==> src/rtl/alu_uart_host_if.sv <==
// Handshake bundle for the UART ALU host: command, operand words,
// tx/rx byte streams and result words. The host drives the master view.
interface alu_uart_host_if #(
    parameter int DATA_WIDTH = 8
);
    logic                  cmd_valid_i;
    logic                  cmd_ready_o;
    logic                  cmd_add_i;
    logic [7:0]            cmd_count_i;
    logic                  word_valid_i;
    logic                  word_ready_o;
    logic [31:0]           word_i;
    logic [DATA_WIDTH-1:0] tx_data_o;
    logic                  tx_valid_o;
    logic                  tx_ready_i;
    logic [DATA_WIDTH-1:0] rx_data_i;
    logic                  rx_valid_i;
    logic                  rx_ready_o;
    logic                  res_valid_o;
    logic                  res_ready_i;
    logic [31:0]           res_data_o;
    logic                  res_last_o;
    logic                  busy_o;
    logic [1:0]            err_o;

    modport master (
        input  cmd_valid_i, cmd_add_i, cmd_count_i, word_valid_i, word_i,
               tx_ready_i, rx_data_i, rx_valid_i, res_ready_i,
        output cmd_ready_o, word_ready_o, tx_data_o, tx_valid_o, rx_ready_o,
               res_valid_o, res_data_o, res_last_o, busy_o, err_o
    );

    modport slave (
        output cmd_valid_i, cmd_add_i, cmd_count_i, word_valid_i, word_i,
               tx_ready_i, rx_data_i, rx_valid_i, res_ready_i,
        input  cmd_ready_o, word_ready_o, tx_data_o, tx_valid_o, rx_ready_o,
               res_valid_o, res_data_o, res_last_o, busy_o, err_o
    );
endinterface

==> src/rtl/alu_uart_host.sv <==
// Host-side initiator for the UART ALU protocol: serializes an ECHO/ADD
// packet onto the tx byte stream and reassembles 32-bit result words
// from the rx byte stream.
module alu_uart_host #(
    parameter int DATA_WIDTH     = 8,
    parameter int TIMEOUT_CYCLES = 1_000_000
) (
    input  logic            clk_i,
    input  logic            rst_ni,
    alu_uart_host_if.master bus
);
    typedef enum logic [2:0] {
        IDLE, SEND_OP, SEND_RSVD, SEND_LEN_LSB, SEND_LEN_MSB,
        SEND_DATA, WAIT_ADD, DRAIN_ECHO
    } state_t;

    localparam logic [31:0] TIMEOUT_LAST = 32'(TIMEOUT_CYCLES - 1);

    state_t                state;
    logic                  is_add;
    logic [7:0]            n_words;
    logic [7:0]            words_sent;
    logic [7:0]            res_cnt;
    logic                  word_held;
    logic [31:0]           word_shift;
    logic [1:0]            tx_byte;
    logic [31:0]           rx_shift;
    logic [1:0]            rx_byte;
    logic [31:0]           tcnt;
    logic [DATA_WIDTH-1:0] tx_data_q;
    logic                  tx_valid_q;
    logic                  res_valid_q;
    logic                  res_last_q;
    logic [31:0]           res_data_q;
    logic [1:0]            err_q;

    logic [15:0] len;
    logic        in_send, collect, rx_ready, word_ready;
    logic        cmd_fire, word_fire, tx_fire, rx_fire, res_fire;

    // LEN counts the 4-byte header plus 4 bytes per word.
    assign len     = 16'd4 + {6'd0, n_words, 2'd0};
    assign in_send = (state == SEND_OP) || (state == SEND_RSVD) || (state == SEND_LEN_LSB) ||
                     (state == SEND_LEN_MSB) || (state == SEND_DATA);
    // Echo bytes may return while the packet is still going out; ADD replies only after it.
    assign collect    = (in_send && !is_add) || (state == WAIT_ADD) || (state == DRAIN_ECHO);
    // NOTE: readies are decoded from registered state only, so no valid ever depends on a ready.
    assign rx_ready   = (state == IDLE) || (collect && !res_valid_q);
    assign word_ready = (state == SEND_DATA) && !word_held;

    assign cmd_fire  = bus.cmd_valid_i && (state == IDLE);
    assign word_fire = bus.word_valid_i && word_ready;
    assign tx_fire   = tx_valid_q && bus.tx_ready_i;
    assign rx_fire   = bus.rx_valid_i && rx_ready;
    assign res_fire  = res_valid_q && bus.res_ready_i;

    assign bus.cmd_ready_o  = (state == IDLE);
    assign bus.word_ready_o = word_ready;
    assign bus.rx_ready_o   = rx_ready;
    assign bus.tx_data_o    = tx_data_q;
    assign bus.tx_valid_o   = tx_valid_q;
    assign bus.res_valid_o  = res_valid_q;
    assign bus.res_data_o   = res_data_q;
    assign bus.res_last_o   = res_last_q;
    assign bus.busy_o       = (state != IDLE);
    assign bus.err_o        = err_q;

    // Packet FSM, tx serializer, rx assembler and response timeout.
    // NOTE: all state here uses non-blocking assignments so every branch sees pre-edge values.
    always_ff @(posedge clk_i or negedge rst_ni) begin
        if (!rst_ni) begin
            state       <= IDLE;
            is_add      <= 1'b0;
            n_words     <= 8'd0;
            words_sent  <= 8'd0;
            res_cnt     <= 8'd0;
            word_held   <= 1'b0;
            word_shift  <= 32'd0;
            tx_byte     <= 2'd0;
            rx_shift    <= 32'd0;
            rx_byte     <= 2'd0;
            tcnt        <= 32'd0;
            tx_data_q   <= '0;
            tx_valid_q  <= 1'b0;
            res_valid_q <= 1'b0;
            res_last_q  <= 1'b0;
            res_data_q  <= 32'd0;
            err_q       <= 2'b00;
        end else begin
            case (state)
                IDLE: begin
                    if (cmd_fire) begin
                        err_q      <= 2'b00;
                        is_add     <= bus.cmd_add_i;
                        n_words    <= bus.cmd_count_i;
                        words_sent <= 8'd0;
                        res_cnt    <= 8'd0;
                        rx_byte    <= 2'd0;
                        word_held  <= 1'b0;
                        tcnt       <= 32'd0;
                        if (bus.cmd_count_i == 8'd0) begin
                            err_q <= 2'b10;
                        end else begin
                            state      <= SEND_OP;
                            tx_valid_q <= 1'b1;
                            tx_data_q  <= bus.cmd_add_i ? 8'hAD : 8'hEC;
                        end
                    end
                end
                SEND_OP: if (tx_fire) begin
                    tx_data_q <= 8'h00;
                    state     <= SEND_RSVD;
                end
                SEND_RSVD: if (tx_fire) begin
                    tx_data_q <= len[7:0];
                    state     <= SEND_LEN_LSB;
                end
                SEND_LEN_LSB: if (tx_fire) begin
                    tx_data_q <= len[15:8];
                    state     <= SEND_LEN_MSB;
                end
                SEND_LEN_MSB: if (tx_fire) begin
                    tx_valid_q <= 1'b0;
                    state      <= SEND_DATA;
                end
                SEND_DATA: begin
                    if (word_fire) begin
                        word_held  <= 1'b1;
                        word_shift <= bus.word_i;
                        tx_data_q  <= bus.word_i[7:0];
                        tx_valid_q <= 1'b1;
                        tx_byte    <= 2'd0;
                    end else if (tx_fire) begin
                        if (tx_byte == 2'd3) begin
                            word_held  <= 1'b0;
                            tx_valid_q <= 1'b0;
                            words_sent <= words_sent + 8'd1;
                            if (words_sent == n_words - 8'd1)
                                state <= is_add ? WAIT_ADD : DRAIN_ECHO;
                        end else begin
                            tx_byte    <= tx_byte + 2'd1;
                            tx_data_q  <= word_shift[15:8];
                            word_shift <= {8'h00, word_shift[31:8]};
                        end
                    end
                end
                WAIT_ADD, DRAIN_ECHO: begin
                    // Idle-rx watchdog; frozen while a pending result blocks rx.
                    if (rx_fire) begin
                        tcnt <= 32'd0;
                    end else if (rx_ready) begin
                        if (tcnt == TIMEOUT_LAST) begin
                            err_q       <= 2'b01;
                            state       <= IDLE;
                            rx_byte     <= 2'd0;
                            res_valid_q <= 1'b0;
                            res_last_q  <= 1'b0;
                            tcnt        <= 32'd0;
                        end else begin
                            tcnt <= tcnt + 32'd1;
                        end
                    end
                end
                default: state <= IDLE;
            endcase

            // Byte assembly runs alongside the tx path; rx is stalled, never dropped.
            if (collect && rx_fire) begin
                if (rx_byte == 2'd3) begin
                    res_data_q  <= {bus.rx_data_i[7:0], rx_shift[31:8]};
                    res_valid_q <= 1'b1;
                    res_last_q  <= is_add || (res_cnt == n_words - 8'd1);
                    res_cnt     <= res_cnt + 8'd1;
                    rx_byte     <= 2'd0;
                end else begin
                    rx_shift <= {bus.rx_data_i[7:0], rx_shift[31:8]};
                    rx_byte  <= rx_byte + 2'd1;
                end
            end

            if (res_fire) begin
                res_valid_q <= 1'b0;
                res_last_q  <= 1'b0;
                if (res_last_q && ((state == WAIT_ADD) || (state == DRAIN_ECHO)))
                    state <= IDLE;
            end
        end
    end
endmodule

==> src/flat_wrapper.sv <==
// flat-port wrapper written by rule: the top's interface ports become plain ports
module alu_uart_host_flat 
#(
    parameter int DATA_WIDTH     = 8,
    parameter int TIMEOUT_CYCLES = 1_000_000
)
  (clk_i, rst_ni, bus_cmd_valid_i, bus_cmd_add_i, bus_cmd_count_i, bus_word_valid_i, bus_word_i, bus_tx_ready_i, bus_rx_data_i, bus_rx_valid_i, bus_res_ready_i, bus_cmd_ready_o, bus_word_ready_o, bus_tx_data_o, bus_tx_valid_o, bus_rx_ready_o, bus_res_valid_o, bus_res_data_o, bus_res_last_o, bus_busy_o, bus_err_o);
  alu_uart_host_if #(.DATA_WIDTH(DATA_WIDTH)) bus_i ();
  input  logic clk_i;
  input  logic rst_ni;
  input wire logic [$bits(bus_i.cmd_valid_i)-1:0] bus_cmd_valid_i;
  input wire logic [$bits(bus_i.cmd_add_i)-1:0] bus_cmd_add_i;
  input wire logic [$bits(bus_i.cmd_count_i)-1:0] bus_cmd_count_i;
  input wire logic [$bits(bus_i.word_valid_i)-1:0] bus_word_valid_i;
  input wire logic [$bits(bus_i.word_i)-1:0] bus_word_i;
  input wire logic [$bits(bus_i.tx_ready_i)-1:0] bus_tx_ready_i;
  input wire logic [$bits(bus_i.rx_data_i)-1:0] bus_rx_data_i;
  input wire logic [$bits(bus_i.rx_valid_i)-1:0] bus_rx_valid_i;
  input wire logic [$bits(bus_i.res_ready_i)-1:0] bus_res_ready_i;
  output wire logic [$bits(bus_i.cmd_ready_o)-1:0] bus_cmd_ready_o;
  output wire logic [$bits(bus_i.word_ready_o)-1:0] bus_word_ready_o;
  output wire logic [$bits(bus_i.tx_data_o)-1:0] bus_tx_data_o;
  output wire logic [$bits(bus_i.tx_valid_o)-1:0] bus_tx_valid_o;
  output wire logic [$bits(bus_i.rx_ready_o)-1:0] bus_rx_ready_o;
  output wire logic [$bits(bus_i.res_valid_o)-1:0] bus_res_valid_o;
  output wire logic [$bits(bus_i.res_data_o)-1:0] bus_res_data_o;
  output wire logic [$bits(bus_i.res_last_o)-1:0] bus_res_last_o;
  output wire logic [$bits(bus_i.busy_o)-1:0] bus_busy_o;
  output wire logic [$bits(bus_i.err_o)-1:0] bus_err_o;
  assign bus_i.cmd_valid_i = bus_cmd_valid_i;
  assign bus_i.cmd_add_i = bus_cmd_add_i;
  assign bus_i.cmd_count_i = bus_cmd_count_i;
  assign bus_i.word_valid_i = bus_word_valid_i;
  assign bus_i.word_i = bus_word_i;
  assign bus_i.tx_ready_i = bus_tx_ready_i;
  assign bus_i.rx_data_i = bus_rx_data_i;
  assign bus_i.rx_valid_i = bus_rx_valid_i;
  assign bus_i.res_ready_i = bus_res_ready_i;
  assign bus_cmd_ready_o = bus_i.cmd_ready_o;
  assign bus_word_ready_o = bus_i.word_ready_o;
  assign bus_tx_data_o = bus_i.tx_data_o;
  assign bus_tx_valid_o = bus_i.tx_valid_o;
  assign bus_rx_ready_o = bus_i.rx_ready_o;
  assign bus_res_valid_o = bus_i.res_valid_o;
  assign bus_res_data_o = bus_i.res_data_o;
  assign bus_res_last_o = bus_i.res_last_o;
  assign bus_busy_o = bus_i.busy_o;
  assign bus_err_o = bus_i.err_o;
  alu_uart_host #(.DATA_WIDTH(DATA_WIDTH), .TIMEOUT_CYCLES(TIMEOUT_CYCLES)) u_core (.clk_i(clk_i), .rst_ni(rst_ni), .bus(bus_i));
endmodule
==> config.mk <==
export PLATFORM = ihp-sg13g2
export DESIGN_NAME = alu_uart_host_flat
export DESIGN_NICKNAME = d
export VERILOG_FILES = /design/src/rtl/alu_uart_host_if.sv /design/src/rtl/alu_uart_host.sv /design/src/flat_wrapper.sv
export SDC_FILE = /design/constraint.sdc
export NUM_CORES = 1
export LEC_CHECK = 0
export BUFFER_PORTS_ARGS = -buffer_cell sg13g2_buf_2
export CAP_MARGIN = 5
export CORE_ASPECT_RATIO = 1.1
export CORE_MARGIN = 30
export CORE_UTILIZATION = 33
export DETAILED_ROUTE_END_ITERATION = 6
export HOLD_SLACK_MARGIN = 0.06
export SYNTH_ARGS = -nofsm -noshare
export SYNTH_HDL_FRONTEND = slang
export SYNTH_SLANG_ARGS = --single-unit
export TNS_END_PERCENT = 30
==> constraint.sdc <==
create_clock -name clk_i -period 2.3 [get_ports clk_i]
set_input_delay 0.46 -clock clk_i [delete_from_list [all_inputs] [get_ports clk_i]]
set_output_delay 0.46 -clock clk_i [all_outputs]
set_load 0.1 [all_outputs]
Word level (Yosys, flattened, before mapping)
Cells that the tools add are included.

word-level totals
  bits in registers = 174
  output and inout bits = 49
  logic and storage cells = 184

operators by class
  add/sub/neg operators = 7
  eq/ne operators = 33
  multiplexer cells = 83
  bitwise logic cells = 1
  reductions and logical operators = 43

operators by type and width
  kind                     number
  $mux W32                 7
  $mux W8                  16
  $pmux W32 S2             1
  $mux W3                  15
  $pmux W8 S5              1
  $add A32 B1 Y32 const B  1
  $eq A32 B20 Y1 const B   1
  $mux W2                  14
  $mux W1                  22
  $pmux W3 S7              1
  $ne A2 B1 Y1 const B     9
  $add A8 B1 Y8 const B    2
  $eq A8 B8 Y1             2
  $pmux W8 S2              1
  $ne A3 B1 Y1 const B     5
  $reduce_and A5 Y1        3
  $eq A3 B3 Y1 const B     4
  $add A3 B10 Y11 const A  1
  $logic_and A1 B1 Y1      10
  $logic_or A1 B1 Y1       9
  $reduce_bool A3 Y1       3
  $logic_not A8 Y1         1
  $ne A2 B2 Y1 const B     4
  $pmux W2 S2              2
  21 further kinds         32

Logic depth before layout (Yosys ltp)
Gate-level depths: netlist of run 1.

  word-level depth = 16
  mapped depth = 10
  depth with buffers taken out = 6

Worst setup path after synthesis of run 1
OpenSTA, ideal clock, no wires.

  path type = reg2out
  start = reg u_core.state[1]
  end = out bus_busy_o
  data arrival time = 2198 ps
  data required time = 1840 ps
  path slack = -358 ps
  stages on the path, launching flop included = 4
  cell sequence = dfrbpq_1 -> buf_1 -> nor3_1 -> inv_1

between the ends
  word-level cells in the longest chain between the ends = 1

RTL lines
  item                    RTL line              RTL
  from (decl)             alu_uart_host.sv:19   state_t state;
  from (signal assigned)  alu_uart_host.sv:139  state <= is_add ? WAIT_ADD : DRAIN_ECHO;
  $reduce_bool A3 Y1      alu_uart_host.sv:65   assign bus.busy_o = (state != IDLE);
  to (decl)               flat_wrapper.sv:28    output wire logic [$bits(bus_i.busy_o)-1:0] bus_busy_o;

Every way passes these cells.

Final worst setup path of run 1
  start = reg u_core.state[1]
  end = out bus_rx_ready_o

between the ends
  word-level cells in the longest chain between the ends = 10
  elaborated cells between the ends (all ways) = 17

RTL lines
  item                                                 RTL line             RTL
  $eq A3 B1 Y1 / $eq A3 B2 Y1 (equally long branches)  alu_uart_host.sv:43  assign in_send = (state == SEND_OP) || (state == SEND_RSVD) || (state == SEND_LEN_LSB) ||
  $logic_or A1 B1 Y1 (3 in series)                     alu_uart_host.sv:43
  $logic_or A1 B1 Y1                                   alu_uart_host.sv:44  (state == SEND_LEN_MSB) || (state == SEND_DATA);
  $logic_and A1 B1 Y1                                  alu_uart_host.sv:46  assign collect = (in_send && !is_add) || (state == WAIT_ADD) || (state == DRAIN_ECHO);
  $logic_or A1 B1 Y1 (2 in series)                     alu_uart_host.sv:46
  $logic_and A1 B1 Y1                                  alu_uart_host.sv:48  assign rx_ready = (state == IDLE) || (collect && !res_valid_q);
  $logic_or A1 B1 Y1 (*)                               alu_uart_host.sv:48
  to (decl)                                            flat_wrapper.sv:24   output wire logic [$bits(bus_i.rx_ready_o)-1:0] bus_rx_ready_o;

Every way passes the cells marked *; elsewhere a longest branch is shown, timed or not.

==> results.md, run 1 <==
- Cell internal power was estimated by the tool at 8200 µW.
- The number of unique standard cell types used by synthesis is 36.
- The endpoint class of the critical path is an output pin.
- The die is 281 µm tall.
- The total area inside the core boundary comes to about 0.044 mm².
- By area, the combinational part of the netlist is dominated by simple AND/OR/NAND/NOR gates.
- Setup repair after global routing left no endpoint under its margin.
- The power density normalized to cell area is 684 mW/mm².
- TritonCTS built the clock tree.
- The clock net in this run drives a total of 158 sinks.
- In the layout the commonest cells are 158 x sg13g2_dfrbpq_1, 109 x sg13g2_mux2_1, 108 x sg13g2_buf_2, 72 x sg13g2_buf_1, 67 x sg13g2_o21ai_1.
- The cell count after synthesis came out at 794.
- The number of max-capacitance violations reported is 0.
- Across the routed clock network, the largest skew measured is 0.00882 ns.
- The antenna violation net count after detailed routing is 0.
- The die area is 0.0733 mm².
- The switching power share of the total is 30.1%.
- The final-report setup violation count is 0.
- The design received a total of 0 well taps at floorplan.
- The final layout contains 1024 nets.
- The first-pass iteration count of the detailed router is 4.
- The count of pins over their slew limit is 0.
- The repair_antennas step left the layout with diodes totalling 0.
- The highest ir drop seen on vdd is 10.0 mV.
- The starting utilization of the core area is 33.3%.
- The checks that failed: fanout limit.
- For the final routed database, the setup TNS stands at 0 ns.
- The post-cts resize count is 0.
- Cells fill 39.0% of the core in the end.
- Sorting the synthesized cells by area gives the leading types as sg13g2_dfrbpq_1 53%, sg13g2_mux2_1 13%, sg13g2_o21ai_1 4.1%, sg13g2_a21oi_1 2.8%, sg13g2_nand2_1 2.8%.
- The maximum number of pins on one net before global-route repair is 17.
- The final weighted congestion in routability-driven placement is 0.550.
- The number of H-tree levels is 5.
- Averaged over all synthesized cells, the footprint is between 15 and 20 µm².
- The final period utilization is between 80% and 90%.
- Summing the areas of all and, or, nand and nor instances in the mapped netlist gives around 16% of the synthesized area.
- The normalized max-slew margin is just under 80%.
- The clock insertion delay at the later pin of the skew report is around 0.37 ns.
- The max-fanout violation count was 1.
- The setup fix buffers added after clock tree synthesis is 0.
- The post-detailed-route via-to-cell ratio is 6.42.
- The number of placed I/O pins is 105.
- The share of the synthesized area in compound gates (AO/OA/AOI/OAI) is under 10%.
- Of the post-synthesis cell area, the part taken by muxes is a little over an eighth.
- The synthesized design contains 158 register bits.
- The wire-length estimate of the detail-placed layout is 22200 µm.
- Of the total power, registers draw 45.5%.
- The worst hold slack across all endpoints is 0.255 ns.
- The floorplan has between 50 and 60 rows.
- The share of layout cells above drive strength 1 is 17.7%.
- The routed length per instance is 29.6 µm.
- The die outline width is 261 µm.
- The required time of the worst setup path is 1.84 ns.
- The global router's overall resource usage is 5.16%.
- The Yosys warning count is 1.
- Leaving out fill and tap cells, the most frequent cell in the layout is sg13g2_dfrbpq_1.
- Across all layers, the routed design uses approximately 6.2k vias.
- The part of the Yosys area used for sequential elements is 52.8%.
- The via count of the first global-routing pass is ~6.4k.
- Derived from the worst setup path, the maximum achievable clock frequency is 508 MHz.
- In this run the worst path has a maximum fanout of 8.
- sg13g2_dfrbpq_1 takes more of the synthesized area than any other cell.
- The initial detailed-routing violation count is between 200 and 250.
- The flow ran to the end, but the final reports show violations.
- In this run, CTS created clock tree buffers numbering 49.
- In this run the power spent charging and discharging nets is around 3500 µW.
- The share of total power dissipated in the clock network is 25.4%.
- In this run the cell area of the synthesized design comes to 0.0147 mm².
- The clock slew at the register clock pins of the worst setup and hold paths is about 0.030 ns.
- The cell at the root of the clock tree is sg13g2_buf_8.
- The count of port buffers added during placement is 104.
- Summed over its instances, the top area cell type makes up around 53% of the synthesized netlist area.
- The net count after synthesis is 850.
- The signed area change from the synthesized netlist to the final layout is 17.1%.
- In the routed design, unresolved DRC markers number 0.
- STA classifies the critical path startpoint as a register.
- The total global routing overflow is 0.
- Summed over all layers, the routed wires come to between 20000 and 30000 µm.
- The classification of the worst-slack hold path is input port to register.
- The post-route minimum period is around 2 ns.
- In this run, the combinational gates consume 29.0% of the power.
- The number of antenna violations at the first check in global routing is 0.
- The number of endpoints with negative hold slack in the final report is 0.
- Summed over all cells, the static leakage comes to 1.78 µW.
- The layout filler cell count is 2723.
- The critical path is of the register to output pin type.
- After Yosys synthesis, XOR and XNOR cells account for roughly 2.7% of the synthesized area.
- The first global-routing pass estimated 44300 µm of wire.
- The quantity of hold-fixing buffers added after cts is 0.
- The pin slew with the least headroom to its limit is 0.555 ns.
- STA puts the critical path data arrival time at between 1.5 and 2 ns.
- The clock passes through at most 3 buffers.
[registers in the layout, summed over array words and instances, names as in the netlist, 3 cells and up]
register,count
u_core.bus.res_data_o,32
u_core.bus.tx_data_o,8
u_core.n_words,8
u_core.res_cnt,8
u_core.rx_shift,24
u_core.state,3
u_core.tcnt,32
u_core.word_shift,24
u_core.words_sent,8
[critical path, cell delays in order (launching register included)]
cell and delay, ns:
sg13g2_dfrbpq_1 0.21, sg13g2_buf_1 0.17, sg13g2_nor3_2 0.31, sg13g2_or2_1 0.21, sg13g2_buf_2 0.24
[final timing paths]
path	to	start	depth (start not counted)	slack [ns]
max in group asynchronous	u_core.tcnt[5]	rst_ni	4	1.26
worst min-delay path	u_core.bus.res_valid_o	bus_res_ready_i	2	0.26
min in group asynchronous	u_core.words_sent[5]	rst_ni	2	0.51
worst max register to register	u_core.tcnt[29]	u_core.tcnt[0]	7	0.56
worst max-delay path	bus_rx_ready_o	u_core.state[1]	4	0.33
worst min register to register	u_core.bus.err_o[1]	u_core.bus.err_o[1]	2	0.29
[cell families (layout without fill, tap and decap cells)]
kind of cell	Yosys count	after routing
mux	109	109
simple gates	258	258
buf+inv	97	271
compound gates	145	145
xor+xnor	27	27
flops	158	158
[cells in the mapped netlist (all sizes together)]
| master | instances |
|---|---|
| nand3b | 2 |
| and2 | 18 |
| or3 | 3 |
| buf | 57 |
| nor4 | 12 |
| nand2b | 17 |
| o21ai | 67 |
| nand2 | 57 |
| nand4 | 12 |
| nor3 | 20 |
| dfrbpq | 158 |
| or2 | 6 |
| nor2b | 11 |
| a221oi | 8 |
| or4 | 1 |
| nand3 | 42 |
| a21o | 8 |
| a22oi | 14 |
| xor2 | 14 |
| a21oi | 48 |
| and3 | 9 |
| xnor2 | 13 |
| nor2 | 41 |
| and4 | 7 |
| inv | 40 |
| mux2 | 109 |
[per-layer routing]
metal   up-vias  track usage (%)  wire (µm)  part of all wire (%)
Metal2     2846             12.4      14600                    51
Metal1     3253                -          -                     -
Metal3      111             8.63      13500                    47
Metal4        3                0        554                   1.9
Metal5        -                0         50                  0.17
[metrics by stage]
step                      power [µW]  cell area [µm²]  cells  setup WS [ns]
after CTS                      11800            17200    968          0.326
after global routing           12200            17200    968          0.274
after global placement          8770            15600    917          0.509
final                          11700            17200    968          0.333
after detailed placement        8800            15600    917          0.464
after floorplan                 8010            14700    794          0.345
[final cells by class]
| class | count | area (µm²) | area share, % |
|---|---|---|---|
| sequential | 158 | 7740 | 45.1 |
| multi-input combinational | 539 | 6180 | 36.0 |
| clock buffer | 49 | 1500 | 8.77 |
| timing repair buffer | 180 | 1500 | 8.76 |
| inverter | 40 | 218 | 1.27 |
| clock inverter | 2 | 10.9 | 0.0634 |
[power groups by stage]
stage | clock network [µW] | logic, µW | registers, µW
after CTS | 3030 | 3420 | 5360
final | 2990 | 3410 | 5340
after detailed placement | 0 | 3410 | 5390
after global placement | 0 | 3390 | 5370
after global routing | 3150 | 3650 | 5430
after floorplan | 0 | 1840 | 6170
Power figures use the tool's default switching activity.
==> run 2, diff against run 1 <==
BUFFER_PORTS_ARGS = -buffer_cell sg13g2_buf_4   (was -buffer_cell sg13g2_buf_2)
GPL_ROUTABILITY_DRIVEN = 0   (was unset)
==> results.md, run 2 (synthesis results as in run 1) <==
- The library cell used most frequently in the layout, excluding fill and tap cells, is sg13g2_dfrbpq_1.
- The wire length of the first global-routing pass is 45100 µm (+1.7%).
- The Metal2 wire length is 14800 µm (+1.3%).
- The final-report setup violation count is 0 (unchanged).
- The pin slew with the least headroom to its limit is 0.526 ns (-0.0294 ns).
- STA classifies the critical path startpoint as a register.
- The post-route setup TNS came to 0 ns (unchanged).
- The library cells used most frequently in the layout, excluding fill and tap cells, are 158 x sg13g2_dfrbpq_1, 109 x sg13g2_mux2_1, 104 x sg13g2_buf_4, 68 x sg13g2_buf_1, 67 x sg13g2_o21ai_1.
- The worst-case clock buffer depth is 3 (unchanged).
- The internal cell power is 8360 µW (+2.0%).
- The number of placed I/O pins came to 105 (unchanged).
- The number of remaining DRC errors is 0 (unchanged).
- The number of H-tree levels came to 5 (unchanged).
- The normalized max-slew margin is 79.0% (+1.2 points).
- The logic depth of the worst register-to-register path is 7 (unchanged).
- TritonCTS built the clock tree.
- The critical path ends at bus_rx_ready_o.
- The total CTS buffers came to 49 (unchanged).
- The clock insertion delay at the later pin of the skew report is 0.37 ns (about the same).
- The global router's overall resource usage is 5.22% (+0.059 points).
- The origin of the critical flop-to-flop path is u_core.tcnt[0].
- The leakage power of the design is 1.77 µW (-0.59%).
- The classification of the worst-slack hold path is input port to register.
- The count of port buffers added during placement was 104 (unchanged).
- The initial detailed-routing violation count was 267 (+11%).
- The number of vias after detailed routing is 6127 (-1.4%).
- The post-cts resize count is 0 (unchanged).
- The run finished, with violations left.
- The setup fix buffers added after clock tree synthesis is 0 (unchanged).
- The checks that failed: fanout limit.
- The count of pins over their slew limit came to 0 (unchanged).
- STA classifies the critical path endpoint as an output pin.
- The worst setup path is of the register to output pin kind.
- The signed area change from the synthesized netlist to the final layout is 20.7%.
- The starting utilization of the core area was 33.3% (unchanged).
- The max-fanout violation count is 1 (unchanged).
- The part of the total power dissipated in combinational logic is 30.0% (+1.0 points).
- The number of nets in the final layout is 1020 (-0.39%).
- The number of antenna violations at the first check in global routing is 0 (unchanged).
- The worst register-to-register path ends at u_core.tcnt[31].
- The wire length on Metal4 is 456 µm (-18%).
- The clock tree skew after final layout was 0.00735 ns (-0.00147 ns).
- The routed length per instance was 30.2 µm (+2.0%).
- The cell at the root of the clock tree is sg13g2_buf_8.
- The required time of the worst setup path was 1.84 ns (about the same).
- The post-route minimum period is 1.87 ns (-0.0924 ns).
- The highest ir drop seen on vdd is 10.5 mV (+5.2%).
- The number of endpoints with negative hold slack in the final report is 0 (unchanged).
- The overall routed net length came to 29100 µm (+1.6%).
- The clock power share was 25.0% (-0.4 points).
- The number of max-capacitance violations reported was 0 (unchanged).
- The total global routing overflow is 0 (unchanged).
- The power density normalized to cell area is 673 mW/mm² (-1.6%).
- The count of inserted tapcells is 0 (unchanged).
- The final period utilization is 81.5% (-4.0 points).
- The net switching power of the design is 3550 µW (+0.38%).
- The antenna violation net count after detailed routing is 0 (unchanged).
- The worst hold slack across all endpoints came to 0.262 ns (+0.00662 ns).
- Setup repair after global routing left no endpoint under its margin.
- The total length of routed Metal3 wires is 13900 µm (+3.0%).
- The sequential cell fraction of total power is 45.1% (-0.4 points).
- The quantity of hold-fixing buffers added after cts is 0 (unchanged).
- The count of antenna diodes in the layout is 0 (unchanged).
- The origin of the worst setup path is u_core.state[2].
- The die area is 0.0733 mm² (unchanged).
- The number of sinks on the clock net is 158 (unchanged).
- The total half-perimeter wirelength after legalization and detailed placement came to 22800 µm (+2.7%).
- The vertical die dimension came to 281 µm (unchanged).
- The endpoint arrival time on the critical path is 1.41 ns (-0.10 ns).
- The switching power share of the total came to 29.8% (-0.33 points).
- The cell row count was 58 (unchanged).
- The die outline width was 261 µm (unchanged).
- The clock slew at the register clock pins of the worst setup and hold paths is 0.03 ns (about the same).
- The post-detailed-route via-to-cell ratio is 6.36 (-0.98%).
- The highest attainable clock frequency was 533 MHz (+4.9%).
- The share of layout cells above drive strength 1 is 17.7% (+0.073 points).
- The via count of the first global-routing pass came to 6489 (+1.1%).
- The first-pass iteration count of the detailed router is 4 (unchanged).
- The maximum fanout count along the critical path is 8 (unchanged).
- The maximum number of pins on one net before global-route repair was 17 (unchanged).
- The register-to-register setup slack is 0.59 ns (+0.03 ns).
- The placeable core area came to 0.0440 mm² (unchanged).
[run 2: cell types whose count changed in the layout (fill, tap and decap cells not counted)]
cell / previous run / this run
sg13g2_buf_1: 72 / 68
sg13g2_buf_2: 108 / 4
sg13g2_buf_4: 0 / 104
[run 2: power groups by stage]
stage	combinational [µW]	sequential, µW	clock, µW
floorplan	1840	6170	0
global placement	3550	5400	0
detailed placement	3590	5410	0
CTS	3600	5390	3010
global route	3810	5450	3150
finish	3570	5370	2980
[run 2: worst max-delay path, stage by stage, from the launching register on]
cell             delay (ns)
sg13g2_dfrbpq_1        0.25
sg13g2_buf_1           0.17
sg13g2_nor3_2          0.25
sg13g2_or2_1           0.19
sg13g2_buf_4           0.19
[run 2: per-stage QoR]
| stage | cell area (µm²) | instances | util [%] | setup WS [ns] | total power [µW] |
|---|---|---|---|---|---|
| floorplan | 14700 | 794 | - | 0.345 | 8010 |
| global placement | 16200 | 913 | 36.8 | 0.539 | 8950 |
| detailed placement | 16200 | 913 | 36.8 | 0.481 | 9000 |
| CTS | 17700 | 964 | 40.2 | 0.377 | 12000 |
| global route | 17700 | 964 | 40.2 | 0.280 | 12400 |
| finish | 17700 | 964 | 40.2 | 0.426 | 11900 |
[run 2: worst min path at each step]
stage | slack [ns] | start | cells past startpoint | endpoint
global placement | 0.28 | u_core.tx_byte[1] | 2 | u_core.tx_byte[1]
finish | 0.26 | bus_res_ready_i | 2 | u_core.bus.res_valid_o
detailed placement | 0.29 | u_core.tx_byte[1] | 2 | u_core.tx_byte[1]
global route | 0.24 | bus_cmd_count_i[1] | 3 | u_core.n_words[1]
CTS | 0.24 | bus_cmd_count_i[1] | 3 | u_core.n_words[1]
floorplan | 0.27 | u_core.tx_byte[1] | 2 | u_core.tx_byte[1]
[run 2: per-layer routing]
layer	share of wire (%)	global-route usage, %
Metal5	0.024	0
Metal4	1.6	0.0231
Metal3	48	8.88
Metal2	51	12.3
[run 2: cell type report]
class                   instances  area, µm²
clock buffers                  49       1500
clock inverters                 2       10.9
fillers                      2645      26300
inverters                      40        218
multi-input cells             539       6180
flip-flops and latches        158       7740
repair buffers                176       2040
==> run 3, diff against run 2 <==
clock period = 1.9 ns   (was 2.3 ns; I/O delays follow)
==> results.md, run 3 (synthesis results as in run 1) <==
- The count of antenna diodes in the layout is 0 (unchanged).
- The normalized max-slew margin is 82.6% (+3.6 points).
- The post-route setup TNS is 0 ns (unchanged).
- The endpoint arrival time on the critical path is 1.26 ns (-0.15 ns).
- The cell row count is 58 (unchanged).
- The min-delay analysis places its worst path in the category input port to register.
- The TritonCTS clock tree is done.
- The number of max-capacitance violations reported came to 0 (unchanged).
- The final-report setup violation count was 0 (unchanged).
- The internal cell power came to 10200 µW (+21%).
- The highest attainable clock frequency is roughly 610 MHz.
- The leakage power of the design is 1.76 µW (-0.65%).
- The number of remaining DRC errors is 0 (unchanged).
- The total global routing overflow is 0 (unchanged).
- The clock power share was 25.0% (about the same).
- The most common cell after layout, fill and taps aside is sg13g2_dfrbpq_1.
- The power density normalized to cell area is 812 mW/mm² (+21%).
- The cell at the root of the clock tree is sg13g2_buf_8.
- The worst-case clock buffer depth was 3 (unchanged).
- The number of nets in the final layout is 1034 (+1.4%).
- The net switching power of the design is 4310 µW (+21%).
- The global router's overall resource usage is 5.20% (-0.013 points).
- The layout filler cell count is 2673 (+1.1%).
- The count of inserted tapcells came to 0 (unchanged).
- The number of H-tree levels is 5 (unchanged).
- The number of vias after detailed routing is 6158 (+0.51%).
- The antenna violation net count after detailed routing is 0 (unchanged).
- The initial detailed-routing violation count is 325 (+22%).
- The setup fix buffers added after clock tree synthesis came to 0 (unchanged).
- The worst path in the final design needs a cycle of between 1.5 and 2 ns, including I/O delays and setup.
- The post-cts resize count is 0 (unchanged).
- The starting utilization of the core area is 33.3% (unchanged).
- Setup repair after global routing left no endpoint under its margin.
- The run finished, with violations left.
- The die outline width was 261 µm (unchanged).
- The clock insertion delay at the later pin of the skew report is 0.37 ns (about the same).
- The via count of the first global-routing pass is 6428 (-0.94%).
- The part of the total power dissipated in combinational logic was 30.4% (+0.4 points).
- The placeable core area is 0.0440 mm² (unchanged).
- The post-detailed-route via-to-cell ratio was 6.30 (-0.93%).
- The sequential cell fraction of total power came to 44.6% (-0.5 points).
- Compared with the post-synthesis result, the final layout area differs by 21.5%.
- The highest ir drop seen on vdd is 22.0 mV (+110%).
- The clock slew at the register clock pins of the worst setup and hold paths is 0.03 ns (about the same).
- The type of origin of the critical path is a register.
- The combined area of the multi-input logic cells came to 0.00618 mm² (unchanged).
- The max-fanout violation count was 1 (unchanged).
- The placed cell count is 925 (+1.3%).
- The non-filler instance count after layout was 978 (+1.5%).
- The routed length per instance was 29.6 µm (-2.2%).
- The quantity of hold-fixing buffers added after cts was 0 (unchanged).
- The overall routed net length is 28900 µm (-0.77%).
- In the layout the commonest cells are 158 x sg13g2_dfrbpq_1, 109 x sg13g2_mux2_1, 104 x sg13g2_buf_4, 78 x sg13g2_buf_1, 67 x sg13g2_o21ai_1.
- The maximum number of pins on one net before global-route repair is 17 (unchanged).
- The worst setup path is of the register to output pin kind.
- Of the available clock period, the critical path in the final layout requires 86.4%.
- The total area of sequential cells is 0.00774 mm² (unchanged).
- The number of placed I/O pins is 105 (unchanged).
- The count of pins over their slew limit is 0 (unchanged).
- The required time of the worst setup path is 1.52 ns (-0.32 ns).
- The share of layout cells above drive strength 1 is 17.9% (+0.16 points).
- The wire length of the first global-routing pass is 44500 µm (-1.3%).
- The final worst slack is 0.258 ns (-0.168 ns).
- The maximum fanout count along the critical path is 7 (-1).
- The final reports fail on fanout limit.
- The endpoint class of the critical path is an output pin.
- The total CTS buffers came to 49 (unchanged).
- The first-pass iteration count of the detailed router came to 4 (unchanged).
- The number of antenna violations at the first check in global routing is 0 (unchanged).
- The total half-perimeter wirelength after legalization and detailed placement is 22600 µm (-0.85%).
- The number of sinks on the clock net is 158 (unchanged).
- The post-place setup slack came to 0.271 ns (-0.211 ns).
- The number of endpoints with negative hold slack in the final report is 0 (unchanged).
- The worst hold slack across all endpoints is 0.177 ns (-0.0852 ns).
- The power after layout is 14500 µW (+21%).
- The pin slew with the least headroom to its limit is 0.437 ns (-0.0891 ns).
- The switching power share of the total is 29.8% (about the same).
- The clock tree skew after final layout came to 0.0115 ns (+0.00415 ns).
- The die area is 0.0733 mm² (unchanged).
- The vertical die dimension is 281 µm (unchanged).
- The count of port buffers added during placement was 104 (unchanged).
## run 3: cell types whose count changed in the layout (fill, tap and decap cells not counted), sizes merged
cell	delta
buf	+14
## run 3: worst paths after layout
path,startpoint,end,slack [ns],depth (start not counted)
max,u_core.state[1],bus_rx_ready_o,0.26,4
min,bus_cmd_count_i[0],u_core.n_words[0],0.18,3
max reg2reg,u_core.tcnt[9],u_core.tcnt[27],0.31,7
min reg2reg,u_core.tx_byte[1],u_core.tx_byte[1],0.29,2
max in group asynchronous,rst_ni,u_core.bus.res_data_o[31],1.11,4
min in group asynchronous,rst_ni,u_core.n_words[0],0.37,2
## run 3: routing by layer
metal	routed length (µm)	global-route usage, %	share of wire [%]	up-vias
Metal1	-	-	-	3262
Metal2	14300	12.3	50	2794
Metal3	13700	8.76	47	102
Metal4	865	0.0635	3.0	0
Metal5	0	0	0	-
## run 3: worst max-delay path, stage by stage (launching register included)
cell	delay, ns
sg13g2_dfrbpq_1	0.22
sg13g2_buf_1	0.16
sg13g2_nor3_2	0.15
sg13g2_or2_1	0.16
sg13g2_buf_4	0.19
## run 3: stage by stage
step	util (%)	instance area, µm²
after floorplan	-	14700
after global placement	37.0	16300
after global routing	40.5	17800
after detailed placement	37.0	16300
after CTS	40.4	17800
final	40.5	17800
## run 3: area by class of cell
cell class              count  share of cell area [%]
flip-flops and latches    158                    43.5
multi-input cells         539                    34.7
repair buffers            190                    12.1
clock buffers              49                    8.45
inverters                  40                    1.22
clock inverters             2                  0.0611
## run 3: power groups by stage
stage,Sequential [µW],Combinational [µW],Clock (µW)
2_1_floorplan,7470,2220,0
3_3_place_gp,6490,4360,0
3_5_place_dp,6510,4410,0
4_1_cts,6480,4430,3660
5_1_grt,6560,4720,3800
6_report,6460,4390,3610
